## src/rtl/dtc_rr_scheduler.sv

```systemverilog
// Round-robin front end that time-shares one combinational decision-tree classifier among NREQ requesters.
// Optional per-requester grant statistics are built when DTC_SCHED_STATS_EN is defined.
module dtc_rr_scheduler #(
   parameter int NREQ  = 4,
   parameter int IN_W  = 7,
   parameter int OUT_W = 10,
   localparam int ID_W = $clog2(NREQ)
) (
   input  logic                   clk,
   input  logic                   rst_n,
   input  logic [NREQ-1:0]        req_valid,
   input  logic [NREQ*IN_W-1:0]   req_inp,
   output logic [NREQ-1:0]        req_ready,
   output logic [IN_W-1:0]        tree_inp,
   input  logic [OUT_W-1:0]       tree_outp,
   output logic                   rsp_valid,
   output logic [ID_W-1:0]        rsp_id,
   output logic [OUT_W-1:0]       rsp_outp,
   input  logic                   rsp_ready,
   output logic                   busy,
   input  logic [ID_W-1:0]        stat_sel,
   input  logic                   stat_clr,
   output logic [15:0]            stat_cnt
);

   typedef enum logic [1:0] {
      ST_IDLE = 2'd0,
      ST_EVAL = 2'd1,
      ST_HOLD = 2'd2
   } state_t;

   state_t            state_r;
   state_t            state_nxt_s;
   logic [ID_W-1:0]   rr_ptr_r;
   logic [ID_W-1:0]   grant_idx_s;
   logic [ID_W-1:0]   cand_s;
   logic              grant_found_s;
   logic              grant_s;

   // Rotating priority search starting one past the last granted requester.
   always_comb begin
      grant_found_s = 1'b0;
      grant_idx_s   = {ID_W{1'b0}};
      cand_s        = {ID_W{1'b0}};
      for (int k = 1; k <= NREQ; k++) begin
         cand_s = ID_W'((int'(rr_ptr_r) + k) % NREQ);
         if (!grant_found_s && req_valid[cand_s]) begin
            grant_found_s = 1'b1;
            grant_idx_s   = cand_s;
         end else begin
            grant_found_s = grant_found_s;
         end
      end
   end

   assign grant_s = rst_n && (state_r == ST_IDLE) && grant_found_s;

   // One-hot accept pulse, only ever raised in IDLE outside reset.
   always_comb begin
      req_ready = {NREQ{1'b0}};
      if (grant_s) begin
         req_ready[grant_idx_s] = 1'b1;
      end else begin
         req_ready = {NREQ{1'b0}};
      end
   end

   // Next-state logic for the IDLE -> EVAL -> HOLD cycle.
   always_comb begin
      state_nxt_s = state_r;
      case (state_r)
         ST_IDLE: begin
            if (grant_s) state_nxt_s = ST_EVAL;
            else         state_nxt_s = ST_IDLE;
         end
         ST_EVAL: state_nxt_s = ST_HOLD;
         ST_HOLD: begin
            if (rsp_valid && rsp_ready) state_nxt_s = ST_IDLE;
            else                        state_nxt_s = ST_HOLD;
         end
         default: state_nxt_s = ST_IDLE;
      endcase
   end

   // State, capture of the granted feature and the tree result.
   always_ff @(posedge clk) begin
      if (!rst_n) begin
         state_r   <= ST_IDLE;
         tree_inp  <= {IN_W{1'b0}};
         rsp_valid <= 1'b0;
         rsp_id    <= {ID_W{1'b0}};
         rsp_outp  <= {OUT_W{1'b0}};
         rr_ptr_r  <= ID_W'(NREQ - 1);
      end else begin
         state_r <= state_nxt_s;
         if (grant_s) begin
            tree_inp <= req_inp[int'(grant_idx_s) * IN_W +: IN_W];
            rsp_id   <= grant_idx_s;
            rr_ptr_r <= grant_idx_s;
         end else begin
            rr_ptr_r <= rr_ptr_r;
         end
         // EVAL gives the combinational tree one full cycle to settle before sampling.
         if (state_r == ST_EVAL) begin
            rsp_outp  <= tree_outp;
            rsp_valid <= 1'b1;
         end else if ((state_r == ST_HOLD) && rsp_ready) begin
            rsp_valid <= 1'b0;
         end else begin
            rsp_valid <= rsp_valid;
         end
      end
   end

   assign busy = (state_r != ST_IDLE);

`ifdef DTC_SCHED_STATS_EN
   logic [15:0] cnt_r [NREQ];

   // Saturating grant counters; a clear request overrides a same-cycle increment.
   always_ff @(posedge clk) begin
      if (!rst_n || stat_clr) begin
         for (int i = 0; i < NREQ; i++) begin
            cnt_r[i] <= 16'h0000;
         end
      end else begin
         for (int i = 0; i < NREQ; i++) begin
            if (req_ready[i] && (cnt_r[i] != 16'hFFFF)) begin
               cnt_r[i] <= cnt_r[i] + 16'h0001;
            end else begin
               cnt_r[i] <= cnt_r[i];
            end
         end
      end
   end

   // Readout mux; selectors beyond the requester count read zero.
   always_comb begin
      stat_cnt = 16'h0000;
      if (int'(stat_sel) < NREQ) begin
         stat_cnt = cnt_r[stat_sel];
      end else begin
         stat_cnt = 16'h0000;
      end
   end
`else
   logic unused_stat_s;
   assign unused_stat_s = ^{stat_sel, stat_clr};
   assign stat_cnt      = 16'h0000;
`endif

endmodule

```

## config.mk

```make
export PLATFORM = asap7
export DESIGN_NAME = dtc_rr_scheduler
export DESIGN_NICKNAME = d
export VERILOG_FILES = /design/src/rtl/dtc_rr_scheduler.sv
export SDC_FILE = /design/constraint.sdc
export NUM_CORES = 1
export LEC_CHECK = 0
export BUFFER_PORTS_ARGS = -buffer_cell BUFx2_ASAP7_75t_R
export CORE_UTILIZATION = 25
export CORNER = WC
export DETAILED_ROUTE_END_ITERATION = 6
export PLACE_DENSITY_LB_ADDON = 0.08
export REMOVE_ABC_BUFFERS = 1
export SLEW_MARGIN = 10
export SYNTH_ARGS = -nofsm -noshare
export SYNTH_HDL_FRONTEND = slang
export SYNTH_SLANG_ARGS = --single-unit
```

## constraint.sdc

```tcl
# times in ps, capacitances in fF
create_clock -name clk -period 370 [get_ports clk]
set_input_delay 74 -clock clk [delete_from_list [all_inputs] [get_ports clk]]
set_output_delay 74 -clock clk [all_outputs]
set_load 10 [all_outputs]
```

==> qor.yml, run 1 <==
status: "finished, violations left"
violations: "negative setup slack"
synth_compound_area_frac: 0.311
synth_flop_cell: "DFFHQNx1"
clockBufferDepth: 2
layout_commonest_cell: "BUFx2"
worstSkewPairLatency_ps: 77
clock-sinks: 24
synth-seq-cells: 24
path_max_fanout: 4
switching_share: 0.437
via_count: 1929
slowest_delay_ps: 108
nFillCells: 503
ff2ff_path_depth: 9
hpwl_microns: 466
final_min_period_over_clock_period: 1.33
grt_pass1_vias: 1993
timing.slew.headroom: 0.657
worst-setup-path-type: "flip-flop to output pin"
min_period_ps: 493
nets: 330
multi_input_area_sq_um: 11.1
grt_overflow: 0
wl_per_cell_microns: 1.67
drv_slew: 0
power_density_nw_per_um2: 8080
worst-path-stages: 7
finalWorstSetupSlack_ps: -123
cts_root_buffer: "BUFx2"
start_util: 0.257
yosysSeqAreaShare: 0.318
io_buffers: 69
fp.dieW_microns: 11.4
drtIter0Drc: 43
min_to: "tree_inp[3]$_SDFFE_PN0P_"
finalSetupTns_ps: -895
diodes: 0
dieArea_sq_um: 130
startpoint_type: "flip-flop"
p_seq_frac: 0.323
fin_skew_ps: 9.57
crit_slowest_cell: "DFFHQNx1"
worstHoldPathCells: 2
p_comb_frac: 0.569
layout.cells.non_filler: 349
drv_cap: 0
clkPwrFrac: 0.108
rows: 34
avgViaCountPerCell: 5.53
synth.distinct_cells: 30
avgSynthCellArea_sq_um: 0.113
vdd_drop_max_uv: 1620
coreArea_sq_um: 85.8
arrival_ps: 419
gp_congestion: 0.519
synthAdderAreaFrac: 0
grt_usage: 0.0556
ioPinCount: 89
grt_pass1_wl_microns: 901
rr_startpoint: "rr_ptr_r[1]$_SDFFE_PN1P_"
die_h_microns: 11.4
final_cell_mix: "BUFx2 (92), INVx1 (30), DFFHQNx1 (24)"
reg2reg_slack_ps: -73
grt_max_degree: 20
intPower_uw: 141
htreeDepth: 1
first_pass_iters: 4
area_delta_synth_final_pct: 41.0
yosys_warnings: 1
cp.buffers_inverters: 2
required_ps: 296
clk_pin_slew_ps: 72
critical_path.top_delay_family: "flip-flops"
ys_async_sr_fraction: 0
synth_area_sq_um: 22.0
ant_nets: 0
layout-drive-gt1-share: 0.577
crit_path_end_kind: "output pin"
synth-xor-area-share: 0
leakage_uw: 0.399
fmax_mhz: 2030
setup_viol: 11
finalWirelength_microns: 583
crit_chain: "BUFx3 -> NAND2x1 -> OA21x2 -> OA21x2 -> AND2x4 -> AND2x4 -> BUFx12f"
cts_made_buffers: 3
synth-simple-area-share: 0.183
hold_start: "req_inp[17]"
tightest_slew_ps: 110
synth_comb_area_leader: "compound AO/OA/AOI/OAI gates"
switchingPower_uw: 110
rsz0062_at_grt: "yes"
netlist_instances: 194
drc: 0
dp_cells: 338
seq_area_sq_um: 7.00
startpoint: "rr_ptr_r[1]$_SDFFE_PN1P_"
hold_viol: 0
cts_tree: "done"
hold_path.class: "input pin to flip-flop"
rr_endpoint: "tree_inp[5]$_SDFFE_PN0P_"
logic make-up (layout without fill, tap and decap cells):
group	after synthesis	count (layout)
buffers and inverters	67	139
AO/OA/AOI/OAI	59	59
other	1	16
flip-flops	24	24
AND/OR/NAND/NOR	43	43
power groups by stage:
stage | registers, uW | logic [uW] | clock network (uW)
after floorplan | 84.4 | 95.4 | 0
after global placement | 83.3 | 133 | 0
after detailed placement | 83.2 | 132 | 0
after CTS | 80.8 | 143 | 28.6
after global routing | 81.5 | 148 | 29.8
final | 80.8 | 143 | 27.2
flip-flops by register name (all words and copies together) (netlist names):
name / flops
state_r: 2
rsp_id: 2
rsp_outp: 10
rr_ptr_r: 2
rsp_valid: 1
tree_inp: 7
worst max-delay path by stage:
| stage | to | slack [ps] |
|---|---|---|
| after global placement | req_ready[0] | -62 |
| after CTS | req_ready[2] | -128 |
| after global routing | req_ready[2] | -140 |
| final | req_ready[2] | -123 |
| after floorplan | req_ready[3] | -69 |
| after detailed placement | req_ready[0] | -66 |
layer usage:
layer | share of wire | vias up | routed length [microns] | global-route usage
M1 | - | 791 | - | -
M2 | 0.41 | 978 | 238 | 0.117
M5 | 0.065 | 0 | 38 | 0.0209
M3 | 0.43 | 115 | 248 | 0.103
M6 | 0 | 0 | 0 | 0
M7 | 0 | - | 0 | 0
M4 | 0.099 | 45 | 58 | 0.0319
synthesized netlist by cell type (all sizes together), types with 3 or more instances:
cell	instances	area share
BUF	35	0.12
INV	32	0.066
DFFHQN	24	0.32
OA21	17	0.079
OA211	16	0.085
OR3	15	0.060
AND2	9	0.044
AND3	9	0.036
AO21	8	0.032
NAND2	6	0.027
AO221	4	0.028
AO22	3	0.018
AOI21	3	0.016
OAI21	3	0.016
what timing repair did:
| item | in CTS | in global routing |
|---|---|---|
| gates resized for setup | 29 | 6 |
| setup endpoints to repair | 12 | 14 |
| setup buffers | 6 | 4 |
| hold buffers | 0 | 0 |
| pin swaps | 5 | 2 |
layout make-up:
cell class / count / share of cell area
clock buffers: 3 / 0.00705
multi-input cells: 102 / 0.359
well taps: 68 / 0.0639
flip-flops and latches: 24 / 0.226
inverters: 32 / 0.0470
repair buffers: 103 / 0.273
tie cells: 16 / 0.0226
clock inverters: 1 / 0.00235
per-stage QoR:
step,setup WS [ps],total power [uW],utilization,instance area (sq um),hold WS [ps]
final,-123,251,0.362,31.0,31.4
after global routing,-140,259,0.362,31.0,25.7
after CTS,-128,252,0.361,30.9,27.9
after detailed placement,-65.9,216,0.339,29.1,99.2
after global placement,-61.8,216,0.339,29.1,99.3
after floorplan,-69.1,180,-,20.0,75.3
No activity file was read; power rests on OpenSTA's default activity.
==> inputs of run 2 (changes only) <==
CORE_MARGIN = 0.75   (was unset)
SETUP_SLACK_MARGIN = 15.0   (was unset)
==> qor.yml, run 2 (synthesized netlist as in run 1, its figures left out) <==
min_period_ps: 498  # +5.49 ps
clk_pin_slew_ps: 70  # -2 ps
clockBufferDepth: 2  # unchanged
setup_viol: 12  # +1
post_dp_cell_area_sq_um: 29.3  # +0.70%
p_seq_frac: 0.319  # -0.004
finalWorstSetupSlack_ps: -128  # -5.49 ps
rows: 34  # unchanged
cts_root_buffer: "BUFx2"
via_count: 1955  # +1.3%
crit_path_end_kind: "output pin"
cts_tree: "done"
slowest_delay_ps: 108  # about the same
finalPower_uw: 253  # +0.82%
tightest_slew_ps: 105  # -4.78 ps
intPower_uw: 142  # +1.1%
violations: "negative setup slack"
worst-setup-path-type: "flip-flop to output pin"
final_cell_mix: "BUFx2 (95), INVx1 (29), DFFHQNx1 (24)"
multi_input_area_sq_um: 11.2  # +0.26%
htreeDepth: 1  # unchanged
first_pass_iters: 4  # unchanged
coreArea_sq_um: 85.8  # unchanged
die_h_microns: 10.9  # -4.4%
p_comb_frac: 0.571  # +0.002
wl_per_cell_microns: 1.58  # -5.7%
nFillCells: 471  # -6.4%
final_min_period_over_clock_period: 1.35  # +0.0149
dieArea_sq_um: 118  # -8.6%
vdd_drop_max_uv: 1640  # +1.3%
startpoint_type: "flip-flop"
avgViaCountPerCell: 5.49  # -0.64%
io_buffers: 69  # unchanged
grt_pass1_vias: 2045  # +2.6%
fin_skew_ps: 6.85  # -2.72 ps
timing.slew.headroom: 0.672  # +0.0149
clkPwrFrac: 0.110  # +0.002
fp.dieW_microns: 10.9  # -4.4%
crit_chain: "BUFx3 -> NAND2x1 -> OA21x2 -> OA21x2 -> AND2x4 -> AND2x4 -> BUFx12f"
required_ps: 296  # about the same
cts_made_buffers: 3  # unchanged
biggestRegsByFlops: "rsp_outp: 10 flops, tree_inp: 7 flops"
fmax_mhz: 2010  # -1.1%
grt_usage: 0.0588  # +0.00318
path_max_fanout: 4  # unchanged
grt_pass1_wl_microns: 906  # +0.55%
drtIter0Drc: 63  # +47%
clock-sinks: 24  # unchanged
drv_cap: 0  # unchanged
status: "finished, violations left"
final_area_sq_um: 31.6  # +1.8%
layout_commonest_cell: "BUFx2"
hold_viol: 0  # unchanged
ant_nets: 0  # unchanged
hold_path.class: "input pin to flip-flop"
leakage_uw: 0.413  # +3.5%
rsz0062_at_grt: "yes"
hpwl_microns: 446  # -4.3%
layout-drive-gt1-share: 0.597  # +0.0207
start_util: 0.257  # unchanged
ioPinCount: 89  # unchanged
grt_max_degree: 20  # unchanged
crit_slowest_cell: "DFFHQNx1"
power_density_nw_per_um2: 8000  # -0.95%
finalWirelength_microns: 561  # -3.8%
worstSkewPairLatency_ps: 76  # about the same
largest_register: "rsp_outp"
switching_share: 0.435  # -0.00178
hold_buffers: 0  # unchanged
gp_congestion: 0.519  # about the same
arrival_ps: 424  # +6 ps
seq_area_sq_um: 7.00  # unchanged
grt_overflow: 0  # unchanged
nets: 337  # +2.1%
area_delta_synth_final_pct: 43.5
largest_register_ffs: 10  # unchanged
drc: 0  # unchanged
switchingPower_uw: 110  # +0.41%
drv_slew: 0  # unchanged
diodes: 0  # unchanged
[run 2: cell types whose count changed in the layout (fill, tap and decap cells not counted), sizes merged]
cell  previous run  this run
BUF            106       113
[run 2: through the flow]
| step | cells | hold slack, ps | setup TNS [ps] | setup slack [ps] | util |
|---|---|---|---|---|---|
| 3_5_place_dp | 340 | 101 | -569 | -65.7 | 0.341 |
| 3_3_place_gp | 340 | 98.8 | -567 | -64.2 | 0.341 |
| 4_1_cts | 354 | 27.1 | -884 | -127 | 0.364 |
| 6_report | 356 | 29.0 | -1039 | -128 | 0.368 |
| 5_1_grt | 356 | 25.4 | -1240 | -147 | 0.368 |
| 2_1_floorplan | 174 | 75.3 | -437 | -69.1 | - |
[run 2: layer usage]
metal  wire length (microns)  part of all wire  up-vias  GRT usage
M1                         -                 -      805          -
M2                       249              0.44      993      0.135
M3                       242              0.43      112      0.109
M4                        43             0.077       45     0.0238
M5                        26             0.046        0     0.0198
M6                         0                 0        0          0
M7                         0                 0        -          0
[run 2: power groups by stage]
stage	Clock [uW]	Sequential, uW	Combinational (uW)
floorplan	0	84.4	95.4
global placement	0	83.1	133
detailed placement	0	83.0	133
CTS	28.5	80.8	143
global route	30.2	81.4	150
finish	27.7	80.7	144
[run 2: worst max-delay path, delay by kind of cell (launching register included)]
kind / cells / cell delay (ps)
buffers and inverters: 2 / 72
AND/OR/NAND/NOR: 3 / 87
AO/OA/AOI/OAI: 2 / 79
flip-flops: 1 / 108
[run 2: cell type report]
type / instances / area share
Inverter: 32 / 0.0466
Tie cell: 16 / 0.0222
Tap cell: 68 / 0.0628
Sequential cell: 24 / 0.222
Timing Repair Buffer: 110 / 0.284
Clock buffer: 3 / 0.00693
Multi-Input combinational cell: 102 / 0.353
Clock inverter: 1 / 0.00231
[run 2: final timing paths]
path                                  from                  endpoint  slack, ps  cells after the start
hold reg to reg     rsp_id[1]$_SDFFE_PN0P_    rsp_id[1]$_SDFFE_PN0P_         98                      2
setup reg to reg  rr_ptr_r[1]$_SDFFE_PN1P_  tree_inp[5]$_SDFFE_PN0P_        -85                     10
hold / removal                 req_inp[26]  tree_inp[5]$_SDFFE_PN0P_         29                      3
setup / recovery  rr_ptr_r[1]$_SDFFE_PN1P_              req_ready[2]       -128                      7
[run 2: repair_timing]
| action | 4_1_cts | 5_1_grt |
|---|---|---|
| resized for setup | 30 | 7 |
| setup endpoints to repair | 14 | 14 |
| setup buffers | 12 | 4 |
| pin swaps | 9 | 4 |
==> inputs of run 3 (changes only) <==
MAX_ROUTING_LAYER = M5   (was unset)
PLACE_DENSITY_LB_ADDON = unset   (was 0.08)
==> qor.yml, run 3 (synthesized netlist as in run 1, its figures left out) <==
wl_m4_microns: 53  # +23%
startpoint_type: "flip-flop"
cts_root_buffer: "BUFx2"
finalPower_uw: 254  # +0.43%
hold_buffers: 0  # unchanged
min_period_ps: 492  # -6.00 ps
path_max_fanout: 5  # +1
wl_m2_microns: 240  # -3.6%
nets: 342  # +1.5%
final_min_period_over_clock_period: 1.33  # -0.0162
worstSkewPairLatency_ps: 72  # -4 ps
p_seq_frac: 0.318  # about the same
largest_register_ffs: 10  # unchanged
layout-drive-gt1-share: 0.596  # -0.00133
nFillCells: 443  # -5.9%
switching_share: 0.428  # -0.00707
hold-worst-slack_ps: 33.7  # +4.68 ps
arrival_ps: 418  # -6 ps
clock-sinks: 24  # unchanged
clk_pin_slew_ps: 62  # -9 ps
die_h_microns: 10.9  # unchanged
setup_viol: 13  # +1
hold_viol: 0  # unchanged
wl_per_cell_microns: 1.53  # -2.9%
clkPwrFrac: 0.095  # -0.015
finalWorstSetupSlack_ps: -122  # +6.00 ps
leakage_uw: 0.424  # +2.7%
ant_nets: 0  # unchanged
status: "finished, violations left"
clockBufferDepth: 2  # unchanged
hpwl_microns: 437  # -2.0%
largest_register: "rsp_outp"
final_area_sq_um: 32.2  # +1.8%
hold_path.class: "input pin to flip-flop"
worst-setup-path-type: "flip-flop to output pin"
coreArea_sq_um: 85.8  # unchanged
fmax_mhz: 2030  # +1.2%
fp.dieW_microns: 10.9  # unchanged
switchingPower_uw: 109  # -1.2%
drv_slew: 0  # unchanged
area_delta_synth_final_pct: 46.2
seq_area_sq_um: 7.00  # unchanged
post_dp_cell_area_sq_um: 29.2  # about the same
power_density_nw_per_um2: 7890  # -1.4%
grt_pass1_wl_microns: 886  # -2.2%
grt_usage: 0.0741  # +0.0153
final_cell_mix: "BUFx2 (99), INVx1 (30), DFFHQNx1 (24)"
ioPinCount: 89  # unchanged
drv_cap: 0  # unchanged
cts_made_buffers: 3  # unchanged
p_comb_frac: 0.587  # +0.016
via_count: 1950  # -0.26%
dp_slack_ps: -67.4  # -1.76 ps
htreeDepth: 1  # unchanged
drc: 0  # unchanged
diodes: 0  # unchanged
cts_tree: "done"
multi_input_area_sq_um: 11.2  # +0.52%
gp_congestion: 0.533  # +2.7%
grt_overflow: 0  # unchanged
grt_max_degree: 20  # unchanged
wl_m3_microns: 232  # -4.1%
drtIter0Drc: 32  # -49%
violations: "negative setup slack"
io_buffers: 69  # unchanged
required_ps: 296  # about the same
tightest_slew_ps: 103  # -2.47 ps
layout_commonest_cell: "BUFx2"
grt_pass1_vias: 1960  # -4.2%
dieArea_sq_um: 118  # unchanged
rsz0062_at_grt: "yes"
rows: 34  # unchanged
intPower_uw: 145  # +1.7%
crit_path_end_kind: "output pin"
first_pass_iters: 3  # -1
biggestRegsByFlops: "rsp_outp: 10 flops, tree_inp: 7 flops"
vdd_drop_max_uv: 1930  # +18%
timing.slew.headroom: 0.680  # +0.00773
fin_skew_ps: 5.98  # -0.870 ps
start_util: 0.257  # unchanged
avgViaCountPerCell: 5.42  # -1.4%
finalWirelength_microns: 551  # -1.8%
run 3: cell types whose count changed in the layout (fill, tap and decap cells not counted), sizes merged:
cell,previous run,this run
BUF,113,117
OAI21,3,4
INV,33,32
run 3: per-layer routing:
metal	GRT usage	vias to the layer above	share of wire
M4	0.0248	36	0.096
M2	0.132	942	0.44
M7	-	-	0
M5	0.0188	0	0.044
M1	-	816	-
M3	0.104	156	0.42
M6	-	0	0
run 3: timing repair:
action                     in CTS  in global routing
pin swaps                       4                  6
resized for setup              40                 14
setup endpoints to repair      14                 16
gates cloned                    1                  0
setup buffers                   8                 15
run 3: path summary, 6_finish.rpt:
kind / start / to / slack [ps] / depth (start not counted)
min: req_inp[26] / tree_inp[5]$_SDFFE_PN0P_ / 34 / 3
max: rr_ptr_r[1]$_SDFFE_PN1P_ / req_ready[1] / -122 / 6
min reg2reg: rsp_id[1]$_SDFFE_PN0P_ / rsp_id[1]$_SDFFE_PN0P_ / 97 / 2
max reg2reg: rr_ptr_r[1]$_SDFFE_PN1P_ / tree_inp[5]$_SDFFE_PN0P_ / -103 / 10
run 3: power groups by stage:
stage	Clock (uW)	Combinational (uW)	Sequential [uW]
floorplan	0	95.4	84.4
global placement	0	132	83.3
detailed placement	0	132	83.3
CTS	25.2	144	80.7
global route	27.2	155	81.4
finish	24.2	149	80.6
run 3: area by class of cell:
| cell class | instances | share of cell area |
|---|---|---|
| flip-flops and latches | 24 | 0.218 |
| well taps | 68 | 0.0617 |
| repair buffers | 114 | 0.298 |
| clock buffers | 3 | 0.00680 |
| multi-input cells | 103 | 0.349 |
| tie cells | 16 | 0.0218 |
| inverters | 32 | 0.0453 |
run 3: metrics by stage:
| step | util | TNS [ps] | std cells |
|---|---|---|---|
| floorplan | - | -437 | 174 |
| detailed placement | 0.341 | -531 | 341 |
| global placement | 0.341 | -510 | 341 |
| CTS | 0.363 | -1095 | 351 |
| finish | 0.375 | -1115 | 360 |
| global route | 0.375 | -1289 | 360 |
run 3: worst max-delay path, stage by stage (launching register included):
cell and delay (ps):
DFFHQNx1 114, INVx1 28, AO21x1 35, AO32x1 60, AND2x4 39, AND2x2 32
BUFx6f 35
